File: config.mk
export PLATFORM = ihp-sg13g2
export DESIGN_NAME = pfpu_seq
export DESIGN_NICKNAME = d
export VERILOG_FILES = /design/src/rtl/pfpu_seq.sv
export SDC_FILE = /design/constraint.sdc
export NUM_CORES = 1
export LEC_CHECK = 0
export ABC_AREA = 1
export BUFFER_PORTS_ARGS = -buffer_cell sg13g2_buf_2
export CORE_ASPECT_RATIO = 0.8
export CORE_UTILIZATION = 65
export CTS_BUF_LIST = sg13g2_buf_4
export CTS_CLUSTER_SIZE = 6
export DETAILED_ROUTE_END_ITERATION = 6
export HOLD_SLACK_MARGIN = 0.02
export PLACE_DENSITY = 0.84
export SLEW_MARGIN = 30
export SYNTH_ARGS = -nofsm -noshare
export SYNTH_HDL_FRONTEND = slang
export SYNTH_SLANG_ARGS = --single-unit
File: constraint.sdc
create_clock -name clk -period 5.84 [get_ports clk]
set_input_delay 0.292 -clock clk [delete_from_list [all_inputs] [get_ports clk]]
set_output_delay 0.292 -clock clk [all_outputs]
set_load 0.01 [all_outputs]
File: src/rtl/pfpu_seq.sv
// pfpu_seq: multi-cycle pinky-float unit (ADDF/SUBF/MULF/ITOF/FTOI), truncating.
// Define PFPU_STATUS_FLAGS_EN to add the flags port {invalid, overflow, underflow, inexact}.
module pfpu_seq #(
    parameter int EXP_W  = 8,
    parameter int MANT_W = 7,
    parameter int W      = 1 + EXP_W + MANT_W
) (
    input  logic         clk,
    input  logic         rst_n,
    input  logic         start,
    input  logic [4:0]   op,
    input  logic [W-1:0] op1,
    input  logic [W-1:0] op2,
    output logic         busy,
    output logic         done,
    output logic [W-1:0] result
`ifdef PFPU_STATUS_FLAGS_EN
    ,
    output logic [3:0]   flags
`endif
);

    localparam int SW   = MANT_W + 1;
    localparam int XW   = EXP_W + 2;
    localparam int LZW  = $clog2(W) + 1;
    localparam int BIAS = 2 ** (EXP_W - 1) - 1;
    localparam int EMAX = 2 ** EXP_W - 1;

    localparam logic signed [XW-1:0] BIAS_X = XW'(BIAS);
    localparam logic signed [XW-1:0] EMAX_X = XW'(EMAX);
    localparam logic signed [XW-1:0] WM1_X  = XW'(W - 1);
    localparam logic signed [XW-1:0] ONE_X  = XW'(1);

    localparam logic [4:0] OP_ADDF = 5'h11;
    localparam logic [4:0] OP_FTOI = 5'h12;
    localparam logic [4:0] OP_ITOF = 5'h13;
    localparam logic [4:0] OP_MULF = 5'h14;
    localparam logic [4:0] OP_SUBF = 5'h16;

    typedef enum logic [2:0] {
        S_IDLE, S_ALIGN, S_ARITH, S_NORM, S_PACK
    } state_t;

    state_t state, state_nx;

    logic [4:0]          op_q;
    logic [W-1:0]        a_q, b_q;
    logic                sgn_q, sgn_d;
    logic signed [XW-1:0] exp_q, exp_d;
    logic [SW:0]         sig_q, sig_d;
    logic [SW-1:0]       sml_q, sml_d;
    logic [MANT_W-1:0]   man_q, man_d;
    logic [W-1:0]        int_q, int_d;
    logic                sub_q, sub_d;
    logic                zero_q, zero_d;
    logic                inx_q, inx_d;
    logic                inv_q, inv_d;
    logic [W-1:0]        res_d;
    logic [3:0]          flags_d;

    logic accept;
    logic is_add, is_mul, is_itof, is_ftoi;

    assign accept  = (state == S_IDLE) && start;
    assign is_add  = (op_q == OP_ADDF) || (op_q == OP_SUBF);
    assign is_mul  = (op_q == OP_MULF);
    assign is_itof = (op_q == OP_ITOF);
    assign is_ftoi = (op_q == OP_FTOI);

    logic [EXP_W-1:0]  ea, eb;
    logic              sa, sb_eff;
    logic [SW-1:0]     siga, sigb;
    logic [W-2:0]      ka, kb;

    assign ea     = a_q[W-2 -: EXP_W];
    assign eb     = b_q[W-2 -: EXP_W];
    assign sa     = a_q[W-1];
    assign sb_eff = b_q[W-1] ^ (op_q == OP_SUBF);
    assign siga   = (ea == '0) ? '0 : {1'b1, a_q[MANT_W-1:0]};
    assign sigb   = (eb == '0) ? '0 : {1'b1, b_q[MANT_W-1:0]};
    assign ka     = (ea == '0) ? '0 : a_q[W-2:0];
    assign kb     = (eb == '0) ? '0 : b_q[W-2:0];

    // Alignment: the smaller operand's significand is shifted right and truncated.
    logic              a_big, big_s, sml_s, lost;
    logic [EXP_W-1:0]  big_e, sml_e, diff;
    logic [SW-1:0]     big_sig, sml_sig, sml_al;

    assign a_big   = ka >= kb;
    assign big_e   = a_big ? ea : eb;
    assign sml_e   = a_big ? eb : ea;
    assign big_s   = a_big ? sa : sb_eff;
    assign sml_s   = a_big ? sb_eff : sa;
    assign big_sig = a_big ? siga : sigb;
    assign sml_sig = a_big ? sigb : siga;
    assign diff    = big_e - sml_e;
    assign sml_al  = sml_sig >> diff;
    assign lost    = |(sml_sig & ~({SW{1'b1}} << diff));

    logic [2*SW-1:0]      prod;
    logic signed [XW-1:0] mexp, ue;
    logic [W+MANT_W-1:0]  fsh;
    logic [W-1:0]         fmag;

    assign prod = siga * sigb;
    assign mexp = $signed(XW'(ea)) + $signed(XW'(eb)) - BIAS_X;
    assign ue   = $signed(XW'(eb)) - BIAS_X;
    assign fsh  = (W+MANT_W)'(sigb) << ue[LZW-1:0];
    assign fmag = fsh[W+MANT_W-1:MANT_W];

    function automatic logic [LZW-1:0] lzc(input logic [W-1:0] v);
        logic [LZW-1:0] n;
        n = LZW'(W);
        for (int i = 0; i < W; i++)
            if (v[i]) n = LZW'(W - 1 - i);
        return n;
    endfunction

    // Shared normaliser: add results are left-aligned into the integer width.
    logic [W-1:0]   lz_in, nrm;
    logic [LZW-1:0] lz;

    assign lz_in = is_itof ? int_q : {sig_q[SW-1:0], {EXP_W{1'b0}}};
    assign lz    = lzc(lz_in);
    assign nrm   = lz_in << lz;

    always_comb begin
        state_nx = state;
        busy     = (state != S_IDLE) || done;
        unique case (state)
            S_IDLE: begin
                if (start) begin
                    unique case (1'b1)
                        (op == OP_ADDF) || (op == OP_SUBF): state_nx = S_ALIGN;
                        (op == OP_MULF) || (op == OP_FTOI)
                            || (op == OP_ITOF):             state_nx = S_ARITH;
                        default:                            state_nx = S_PACK;
                    endcase
                end
            end
            S_ALIGN: state_nx = S_ARITH;
            S_ARITH: state_nx = (is_add || is_itof) ? S_NORM : S_PACK;
            S_NORM:  state_nx = S_PACK;
            S_PACK:  state_nx = S_IDLE;
            default: state_nx = S_IDLE;
        endcase
    end

    always_ff @(posedge clk or negedge rst_n) begin
        if (!rst_n) state <= S_IDLE;
        else        state <= state_nx;
    end

    always_comb begin
        sgn_d  = sgn_q;
        exp_d  = exp_q;
        sig_d  = sig_q;
        sml_d  = sml_q;
        man_d  = man_q;
        int_d  = int_q;
        sub_d  = sub_q;
        zero_d = zero_q;
        inx_d  = inx_q;
        inv_d  = inv_q;
        case (state)
            S_ALIGN: begin
                sgn_d  = big_s;
                exp_d  = $signed(XW'(big_e));
                sig_d  = {1'b0, big_sig};
                sml_d  = sml_al;
                sub_d  = big_s ^ sml_s;
                zero_d = (big_e == '0);
                inx_d  = lost;
                inv_d  = 1'b0;
            end
            S_ARITH: begin
                unique case (1'b1)
                    is_add: begin
                        sig_d = sub_q ? sig_q - {1'b0, sml_q}
                                      : sig_q + {1'b0, sml_q};
                    end
                    is_mul: begin
                        sgn_d  = sa ^ b_q[W-1];
                        zero_d = (ea == '0) || (eb == '0);
                        inv_d  = 1'b0;
                        if (prod[2*SW-1]) begin
                            exp_d = mexp + ONE_X;
                            man_d = prod[2*SW-2 -: MANT_W];
                            inx_d = |prod[MANT_W:0];
                        end else begin
                            exp_d = mexp;
                            man_d = prod[2*SW-3 -: MANT_W];
                            inx_d = |prod[MANT_W-1:0];
                        end
                    end
                    is_itof: begin
                        sgn_d  = b_q[W-1];
                        int_d  = b_q[W-1] ? -b_q : b_q;
                        zero_d = (b_q == '0);
                        inx_d  = 1'b0;
                        inv_d  = 1'b0;
                    end
                    is_ftoi: begin
                        sgn_d  = b_q[W-1];
                        zero_d = 1'b0;
                        inv_d  = 1'b0;
                        inx_d  = 1'b0;
                        int_d  = '0;
                        if (eb == '0) begin
                            int_d = '0;
                        end else if (ue[XW-1]) begin
                            inx_d = 1'b1;
                        end else if (ue >= WM1_X) begin
                            inv_d = 1'b1;
                            int_d = b_q[W-1] ? {1'b1, {(W-1){1'b0}}}
                                             : {1'b0, {(W-1){1'b1}}};
                        end else begin
                            inx_d = |fsh[MANT_W-1:0];
                            int_d = b_q[W-1] ? -fmag : fmag;
                        end
                    end
                    default: ;
                endcase
            end
            S_NORM: begin
                if (is_add && sig_q[SW]) begin
                    exp_d  = exp_q + ONE_X;
                    man_d  = sig_q[SW-1:1];
                    inx_d  = inx_q | sig_q[0];
                    zero_d = 1'b0;
                end else begin
                    zero_d = ~nrm[W-1];
                    man_d  = nrm[W-2 -: MANT_W];
                    inx_d  = inx_q | (|nrm[W-2-MANT_W:0]);
                    exp_d  = is_itof ? BIAS_X + WM1_X - $signed(XW'(lz))
                                     : exp_q - $signed(XW'(lz));
                end
            end
            default: ;
        endcase
    end

    always_comb begin
        res_d   = result;
        flags_d = 4'b0000;
        unique case (1'b1)
            is_ftoi: begin
                res_d   = int_q;
                flags_d = {inv_q, 2'b00, inx_q};
            end
            is_add, is_mul, is_itof: begin
                if (zero_q) begin
                    res_d      = '0;
                    flags_d[0] = inx_q;
                end else if (exp_q[XW-1] || (exp_q == '0)) begin
                    res_d   = '0;
                    flags_d = 4'b0011;
                end else if (exp_q > EMAX_X) begin
                    res_d   = {sgn_q, {(W-1){1'b1}}};
                    flags_d = 4'b0101;
                end else begin
                    res_d      = {sgn_q, exp_q[EXP_W-1:0], man_q};
                    flags_d[0] = inx_q;
                end
            end
            default: flags_d = 4'b1000;
        endcase
    end

    always_ff @(posedge clk or negedge rst_n) begin
        if (!rst_n) begin
            done   <= 1'b0;
            result <= '0;
            op_q   <= '0;
            a_q    <= '0;
            b_q    <= '0;
            sgn_q  <= 1'b0;
            exp_q  <= '0;
            sig_q  <= '0;
            sml_q  <= '0;
            man_q  <= '0;
            int_q  <= '0;
            sub_q  <= 1'b0;
            zero_q <= 1'b0;
            inx_q  <= 1'b0;
            inv_q  <= 1'b0;
        end else begin
            done <= (state == S_PACK);
            if (state == S_PACK) result <= res_d;
            if (accept) begin
                op_q <= op;
                a_q  <= op1;
                b_q  <= op2;
            end
            sgn_q  <= sgn_d;
            exp_q  <= exp_d;
            sig_q  <= sig_d;
            sml_q  <= sml_d;
            man_q  <= man_d;
            int_q  <= int_d;
            sub_q  <= sub_d;
            zero_q <= zero_d;
            inx_q  <= inx_d;
            inv_q  <= inv_d;
        end
    end

`ifdef PFPU_STATUS_FLAGS_EN
    always_ff @(posedge clk or negedge rst_n) begin
        if (!rst_n)                 flags <= 4'b0000;
        else if (state == S_PACK)   flags <= flags_d;
    end
`else
    logic unused_flags;
    assign unused_flags = ^flags_d;
`endif

endmodule

**Word-level counts from Yosys, hierarchy flattened**

Index checks and enable logic that the tools add are counted.

- Logic and storage cells: 146
- Input bits: 40
- Bits in registers: 110

- $lt $le $gt $ge: 3
- Eq/ne operators: 19
- Multipliers: 1
- Shifts and indexed selects: 3
- Mux-type cells: 59
- $add $sub $neg: 12
- Bitwise operators: 4
- Reductions and logical operators: 31

Operators with widths:

| operator | count |
|---|---|
| 2-to-1 mux 16 bit | 9 |
| 2-to-1 mux 5 bit | 16 |
| case mux 16 bit (2 select lines) | 2 |
| equality test 5 bit (second input constant) | 10 |
| 2-to-1 mux 8 bit | 6 |
| 2-to-1 mux 15 bit | 3 |
| 2-to-1 mux 10 bit | 4 |
| negator 16 bit | 2 |
| case mux 10 bit (3 select lines) | 1 |
| logical NOT 8 bit | 3 |
| left shift 8 x 5 -> 23 bit | 1 |
| 2-to-1 mux 7 bit | 3 |
| adder 10 x 2 -> 10 bit (second input constant) | 2 |
| 2-to-1 mux 9 bit | 2 |
| case mux 9 bit (2 select lines) | 1 |
| logical NOT 16 bit | 1 |
| multiplier 8 x 8 -> 16 bit | 1 |
| left shift 16 x 5 -> 16 bit | 1 |
| greater-or-equal comparator 15 bit | 1 |
| case mux 7 bit (2 select lines) | 1 |
| AND reduction 2 bit | 7 |
| case mux 3 bit (4 select lines) | 1 |
| greater-than comparator 10 x 9 -> 1 bit (second input constant) | 1 |
| logical NOT 10 bit | 1 |
| 30 further kinds | 52 |

**Logic depth before layout (Yosys ltp)**

Gate-level depths: netlist of run 1.

- Depth in word-level cells: 22
- Gate-level depth with buffers: 41

**Least setup slack after synthesis of run 1**

OpenSTA, ideal clock, no wires.

- Path kind: flip-flop to flip-flop
- Start point: register b_q[7]
- End point: register exp_q[8]
- Data required time: 5719 ps
- Clock period less this slack: 3043 ps
- Setup time: 121 ps
- Stages on the path, launching flop included: 36
- Arrival time: 2922 ps
- Path slack: 2797 ps
- Path through: dfrbpq_1 > buf_16 > nor2_2 > nand2_2 > nor2_2 > buf_8 > nor2_2 > nand2_2 > xnor2_1 > xor2_1 > inv_1 > nand3_1 > buf_8 > and2_2 > nand2b_2 > nand3_1 > nand2_1 > nand2_1 > a21oi_2 > xnor2_1 > inv_2 > nor2_2 > nand2_2 > nand2_2 > nand2_2 > nand2_2 > nand2_2 > nand2_2 > buf_8 > nand4_1 > buf_4 > nor3_2 > nand3_1 > nand2_1 > nand3_1 > a21oi_2

- Cells in the longest elaborated chain, start to end: 6
- Elaborated cells between the ends (all ways): 9
- Classes of those cells: add/sub: 3; mul: 1; mux: 4; reduce/logical: 1

RTL lines:

| element | RTL line | RTL |
|---|---|---|
| from (decl) | 47 | `logic [W-1:0] a_q, b_q;` |
| from (signal assigned) | 293 | `b_q <= op2;` |
| adder 8 x 8 -> 9 bit or logical NOT 8 bit (tied branches) | 106, 80 |  |
| subtractor 9 x 7 -> 10 bit or 2-to-1 mux 8 bit (tied branches) | 106, 80 |  |
| adder 10 x 2 -> 10 bit or multiplier 8 x 8 -> 16 bit (tied branches) | 187, 105 |  |
| 2-to-1 mux 10 bit * | 186 | `if (prod[2*SW-1]) begin` |
| 2-to-1 mux 10 bit * | 177 | `unique case (1'b1)` |
| case mux 10 bit (3 select lines) * | 165 | `case (state)` |
| to (signal assigned) | 296 | `exp_q <= exp_d;` |
| to (decl) | 49 | `logic signed [XW-1:0] exp_q, exp_d;` |

Every way passes the cells marked *; elsewhere a longest branch is shown, timed or not. The select of a mux whose other input is x is not followed.
A chain may end at the register's enable or synchronous reset.

**Worst setup path in the final report of run 1**

- Start point: register b_q[13]
- End point: register exp_q[8]

Same word-level chain as after synthesis.

==> results.sh, run 1 <==
export IMPL_grt_total_usage=0.137
export IMPL_wl_per_cell_um=24.6
export IMPL_drive_gt1_frac=0.0781
export IMPL_synth_nets=1993
export IMPL_dieArea_um2=47300
export IMPL_gr_total_overflow=0
export IMPL_final_antenna_net_count=0
export IMPL_cts_buffers=17
export IMPL_fmax_mhz=258
export IMPL_die_w_um=239
export IMPL_critical_path_class="reg -> reg"
export IMPL_cap_violations=0
export IMPL_syn_inst=1953
export IMPL_coreArea_um2=32300
export IMPL_synth_yosys_seq_area_share=0.249
export IMPL_violations="fanout limit"
export IMPL_min_period_ns=3.87
export IMPL_tapCellCount=0
export IMPL_post_cts_setup_buffers=0
export IMPL_port_buffers=57
export IMPL_multi_input_area_um2=13600
export IMPL_drt_pre_antenna_iters=7
export IMPL_synth_distinct_cells=37
export IMPL_n_fill_cell=1742
export IMPL_worstHoldPathCells=3
export IMPL_drv_fanout=1
export IMPL_mostFrequentLayoutCells="nand2_1 (301), nor2_1 (272), inv_1 (244)"
export IMPL_cts_htree_levels=4
export IMPL_initial_core_util=0.669
export IMPL_synth_area_um2=21600
export IMPL_area_growth_syn_to_layout_pct=1.33
export IMPL_startpoint_type="flip-flop"
export IMPL_regArea_um2=5390
export IMPL_cpPeakStageDelay_ns=0.26
export IMPL_final_common_cell="nand2_1"
export IMPL_diodes=0
export IMPL_cts_root_buf="buf_4"
export IMPL_critical_path_arrival_ns=4.07
export IMPL_tns_ns=0
export IMPL_ios=58
export IMPL_antenna_found_initial=0
export IMPL_gp_congestion=0.562
export IMPL_critPathRequiredTime_ns=6.04
export IMPL_slowest_stage="dfrbpq_1"
export IMPL_fin_skew_ns=0.0161
export IMPL_r2r_cells=32
export IMPL_clock_latency_ns=0.31
export IMPL_worst_slew_pin_slew_ns=0.478
export IMPL_grt_pass1_vias=12638
export IMPL_cts_tree="built"
export IMPL_hp_class="in -> reg"
export IMPL_routed_wirelength_um=49400
export IMPL_num_vias=12996
export IMPL_setup_violations=0
export IMPL_die_y_um=198
export IMPL_synth_area_per_cell_um2=11.1
export IMPL_end_kind="flip-flop"
export IMPL_slew_violations=0
export IMPL_path_max_fanout=8
export IMPL_status="complete, but fails checks"
export IMPL_dpl_hpwl_um=41500
export IMPL_holdBufCountCts=0
export IMPL_ys_seq_elements=110
export IMPL_grt_max_degree=17
export IMPL_clk_pin_slew_worst_paths_ns=0.07
export IMPL_rsz0062_at_grt="no"
export IMPL_yosys_warnings=1
export IMPL_rows=42
export IMPL_worst_path_most_repeated_cell="nand2_2"
export IMPL_min_period_over_period=0.663
export IMPL_cts_path_max_buffers=2
export IMPL_drcViolationCount=0
export IMPL_relSlewSlack=0.809
export IMPL_cts_resized=0
export IMPL_hold_viol=0
export IMPL_final_nets=2050
export IMPL_vias_per_cell=6.47
export IMPL_grt_pass1_wl_um=77600
export IMPL_drtIter0Drc=764
export IMPL_clkSinkCount=110
area by class of cell:
class	instances	area share
clock buffers	17	0.0113
inverters	253	0.0643
clock inverters	2	0.000497
multi-input cells	1466	0.620
flip-flops and latches	110	0.246
repair buffers	162	0.0584
final timing paths:
kind / startpoint / end / slack, ns
min in group asynchronous: rst_n / a_q[13] / 0.23
max reg2reg: b_q[13] / exp_q[8] / 1.97
max in group asynchronous: rst_n / sml_q[1] / 4.38
max: b_q[13] / exp_q[8] / 1.97
min: op2[0] / b_q[0] / 0.15
min reg2reg: result[15] / result[15] / 0.30
synthesized netlist by cell type, drive strengths merged:
cell / n / area, µm²
nand2: 334 / 2540
nor2: 291 / 2180
inv: 253 / 1410
a21oi: 213 / 1990
o21ai: 165 / 1500
buf: 124 / 1250
dfrbpq: 110 / 5390
nand3: 91 / 826
xnor2: 90 / 1310
a22oi: 65 / 705
xor2: 43 / 624
nand2b: 42 / 408
nor3: 32 / 298
nor2b: 22 / 210
and2: 16 / 147
nand3b: 14 / 178
a221oi: 12 / 174
mux2: 10 / 181
nand4: 10 / 109
a21o: 6 / 76.2
and3: 4 / 50.8
nor4: 3 / 32.7
or2: 2 / 18.1
or4: 1 / 14.5
stage by stage:
stage / hold WS (ns) / cells / setup slack (ns) / instance area (µm²) / utilization
finish: 0.149 / 2010 / 1.97 / 21900 / 0.678
global route: 0.122 / 2010 / 1.61 / 21900 / 0.678
CTS: 0.134 / 2010 / 2.05 / 21900 / 0.678
detailed placement: 0.289 / 1991 / 2.07 / 21600 / 0.670
global placement: 0.287 / 1991 / 2.24 / 21600 / 0.670
floorplan: 0.270 / 1953 / 2.80 / 21600 / -
metal layers:
metal   track usage  wire, µm  up-vias
Metal2        0.300     21300     5899
Metal3        0.245     24400      585
Metal4      0.00479      3130       37
Metal5      0.00400       527        -
Metal1            -         -     6475
flip-flops by register name, summed over array words and instances (netlist names), 3 cells and up:
register,count
b_q,16
exp_q,10
sml_q,8
sig_q,9
int_q,16
state,3
a_q,16
man_q,7
op_q,5
result,16
critical path, delay by kind of cell, from the launching register on:
kind | cells | cell delay [ns]
AND/OR/NAND/NOR | 25 | 2.40
XOR/XNOR | 3 | 0.52
flip-flops | 1 | 0.26
AO/OA/AOI/OAI | 2 | 0.16
buffers and inverters | 2 | 0.44
logic make-up (layout without fill, tap and decap cells):
logic type | after synthesis | in the layout | synth area share
buffers and inverters | 377 | 434 | 0.123
xor gates and xnor gates | 133 | 133 | 0.0893
muxes | 10 | 10 | 0.00839
and+or+nand+nor | 862 | 862 | 0.325
DFF | 110 | 110 | 0.249
AOI/OAI and AO/OA | 461 | 461 | 0.205
Power of run 1 is not shown: default switching activity piles up to over one toggle a cycle in this logic, so the estimate is an artifact.
==> run 2, diff against run 1 <==
--- a/config.mk
+++ b/config.mk
@@ -8,12 +8,12 @@
 export ABC_AREA = 1
 export BUFFER_PORTS_ARGS = -buffer_cell sg13g2_buf_2
 export CORE_ASPECT_RATIO = 0.8
-export CORE_UTILIZATION = 65
+export CORE_UTILIZATION = 59
 export CTS_BUF_LIST = sg13g2_buf_4
 export CTS_CLUSTER_SIZE = 6
 export DETAILED_ROUTE_END_ITERATION = 6
 export HOLD_SLACK_MARGIN = 0.02
-export PLACE_DENSITY = 0.84
+export PLACE_DENSITY = 0.8
 export SLEW_MARGIN = 30
 export SYNTH_ARGS = -nofsm -noshare
 export SYNTH_HDL_FRONTEND = slang
==> constraint.sdc (replaced) <==
create_clock -name clk -period 3.5 [get_ports clk]
set_input_delay 0.175 -clock clk [delete_from_list [all_inputs] [get_ports clk]]
set_output_delay 0.175 -clock clk [all_outputs]
set_load 0.01 [all_outputs]
==> run 2 against run 1 <==
  * The flow still finishes with violations (fanout limit)
  * Sequential share of layout area is 0.78 points lower
  * Setup slack worse by 1.8 ns
  * First-iteration DRC count rose by 22%
  * Maximum frequency grew 17%
  * Cell count is 3.7% higher
  * Critical path depth down 1
  * Die area rose by 8.5%
  * Register-to-register slack worse by 1.8 ns
  * Core utilization decreased by 3.9 points
  * Critical endpoint unchanged
  * Highest routed layer unchanged
==> results.sh, run 2 (synthesis results as in run 1) <==
export IMPL_tapCellCount=0
export IMPL_drt_pre_antenna_iters=5
export IMPL_drcViolationCount=0
export IMPL_clk_pin_slew_worst_paths_ns=0.06
export IMPL_min_period_ns=3.31
export IMPL_final_antenna_net_count=0
export IMPL_end_kind="flip-flop"
export IMPL_fin_skew_ns=0.0130
export IMPL_num_vias=13183
export IMPL_worst_slew_pin_slew_ns=0.476
export IMPL_final_nets=2125
export IMPL_initial_core_util=0.608
export IMPL_startpoint_type="flip-flop"
export IMPL_cts_htree_levels=4
export IMPL_rows=44
export IMPL_critical_path_class="reg -> reg"
export IMPL_coreArea_um2=35500
export IMPL_cts_root_buf="buf_4"
export IMPL_crit_buf_inv=2
export IMPL_relSlewSlack=0.810
export IMPL_wl_per_cell_um=24.4
export IMPL_wl_metal4_um=3120
export IMPL_critical_path_arrival_ns=3.50
export IMPL_cap_violations=0
export IMPL_grt_pass1_vias=12597
export IMPL_min_period_over_period=0.945
export IMPL_clock_latency_ns=0.31
export IMPL_drive_gt1_frac=0.0945
export IMPL_mostFrequentLayoutCells="nand2_1 (293), nor2_1 (265), inv_1 (242)"
export IMPL_diodes=0
export IMPL_critPathRequiredTime_ns=3.69
export IMPL_worst_path_most_repeated_cell="nand2_2"
export IMPL_drtIter0Drc=935
export IMPL_cts_buffers=17
export IMPL_dpl_hpwl_um=42200
export IMPL_grt_total_usage=0.129
export IMPL_port_buffers=57
export IMPL_die_y_um=206
export IMPL_vias_per_cell=6.32
export IMPL_grt_max_degree=17
export IMPL_final_common_cell="nand2_1"
export IMPL_route_metal3_wl_um=24800
export IMPL_top_layer="Metal5"
export IMPL_gp_congestion=0.557
export IMPL_dieArea_um2=51300
export IMPL_cpPeakStageDelay_ns=0.20
export IMPL_wl_metal2_um=22500
export IMPL_slowest_stage="dfrbpq_1"
export IMPL_tns_ns=0
export IMPL_status="complete, but fails checks"
export IMPL_r2r_start="b_q[12]"
export IMPL_fmax_mhz=302
export IMPL_hp_start="op2[10]"
export IMPL_grt_pass1_wl_um=78200
export IMPL_slew_violations=0
export IMPL_crit_family="simple AND/OR/NAND/NOR gates"
export IMPL_violations="fanout limit"
export IMPL_gr_total_overflow=0
export IMPL_area_growth_syn_to_layout_pct=4.94
export IMPL_drv_fanout=1
export IMPL_clkSinkCount=110
export IMPL_hold_viol=0
export IMPL_die_w_um=249
export IMPL_cp_startpoint="b_q[12]"
export IMPL_path_max_fanout=8
export IMPL_cts_tree="built"
export IMPL_routed_wirelength_um=51000
export IMPL_setup_violations=0
export IMPL_cts_path_max_buffers=2
export IMPL_ios=58
export IMPL_antenna_found_initial=0
export IMPL_hp_class="in -> reg"
==> run 2: cell types whose count changed in the layout (fill, tap and decap cells not counted), sizes merged <==
cell,before,now
buf,179,246
dlygate4sd3,0,8
==> run 2: layout make-up <==
cell class	instances	area [µm²]
Clock buffer	17	247
Timing Repair Buffer	237	1970
Inverter	253	1420
Multi-Input combinational cell	1466	13600
Clock inverter	2	10.9
Fill cell	2018	12800
Sequential cell	110	5400
==> run 2: routing by layer <==
layer | up-vias | GRT usage
Metal1 | 6635 | -
Metal2 | 5931 | 0.281
Metal3 | 584 | 0.231
Metal4 | 33 | 0.00265
Metal5 | - | 0.00339
==> run 2: repair_timing <==
action | in CTS | in global routing
hold endpoints to repair | 1 | 7
endpoints found under the setup margin | 0 | 25
hold buffers | 1 | 7
resized for setup | 0 | 42
setup buffers | 0 | 40
==> run 2: metrics by stage <==
stage / setup WS, ns / hold WS (ns) / cells / cell area, µm² / util
global route: -0.0396 / 0.0185 / 2085 / 22700 / 0.639
CTS: 0.0483 / 0.0229 / 2039 / 22100 / 0.623
detailed placement: 0.0892 / 0.290 / 2019 / 21900 / 0.615
floorplan: 0.457 / 0.270 / 1953 / 21600 / -
global placement: 0.202 / 0.285 / 2019 / 21900 / 0.615
finish: 0.192 / 0.0574 / 2085 / 22700 / 0.639
==> run 2: worst reg2reg max path: cells and delay by family, from the launching register on <==
| kind | cells | stage delay [ns] |
|---|---|---|
| AO/OA/AOI/OAI | 3 | 0.24 |
| flip-flops | 1 | 0.20 |
| AND/OR/NAND/NOR | 23 | 1.98 |
| XOR/XNOR | 3 | 0.50 |
| buffers and inverters | 2 | 0.26 |
==> run 2: worst paths after layout <==
check,end,slack (ns),cells after the start
min reg2reg,result[6],0.31,2
max in group asynchronous,sig_q[5],2.41,5
max reg2reg,exp_q[8],0.19,31
min,b_q[10],0.06,3
min in group asynchronous,int_q[12],0.11,1
max,exp_q[8],0.19,31
Power of run 2 is left out for the same reason.
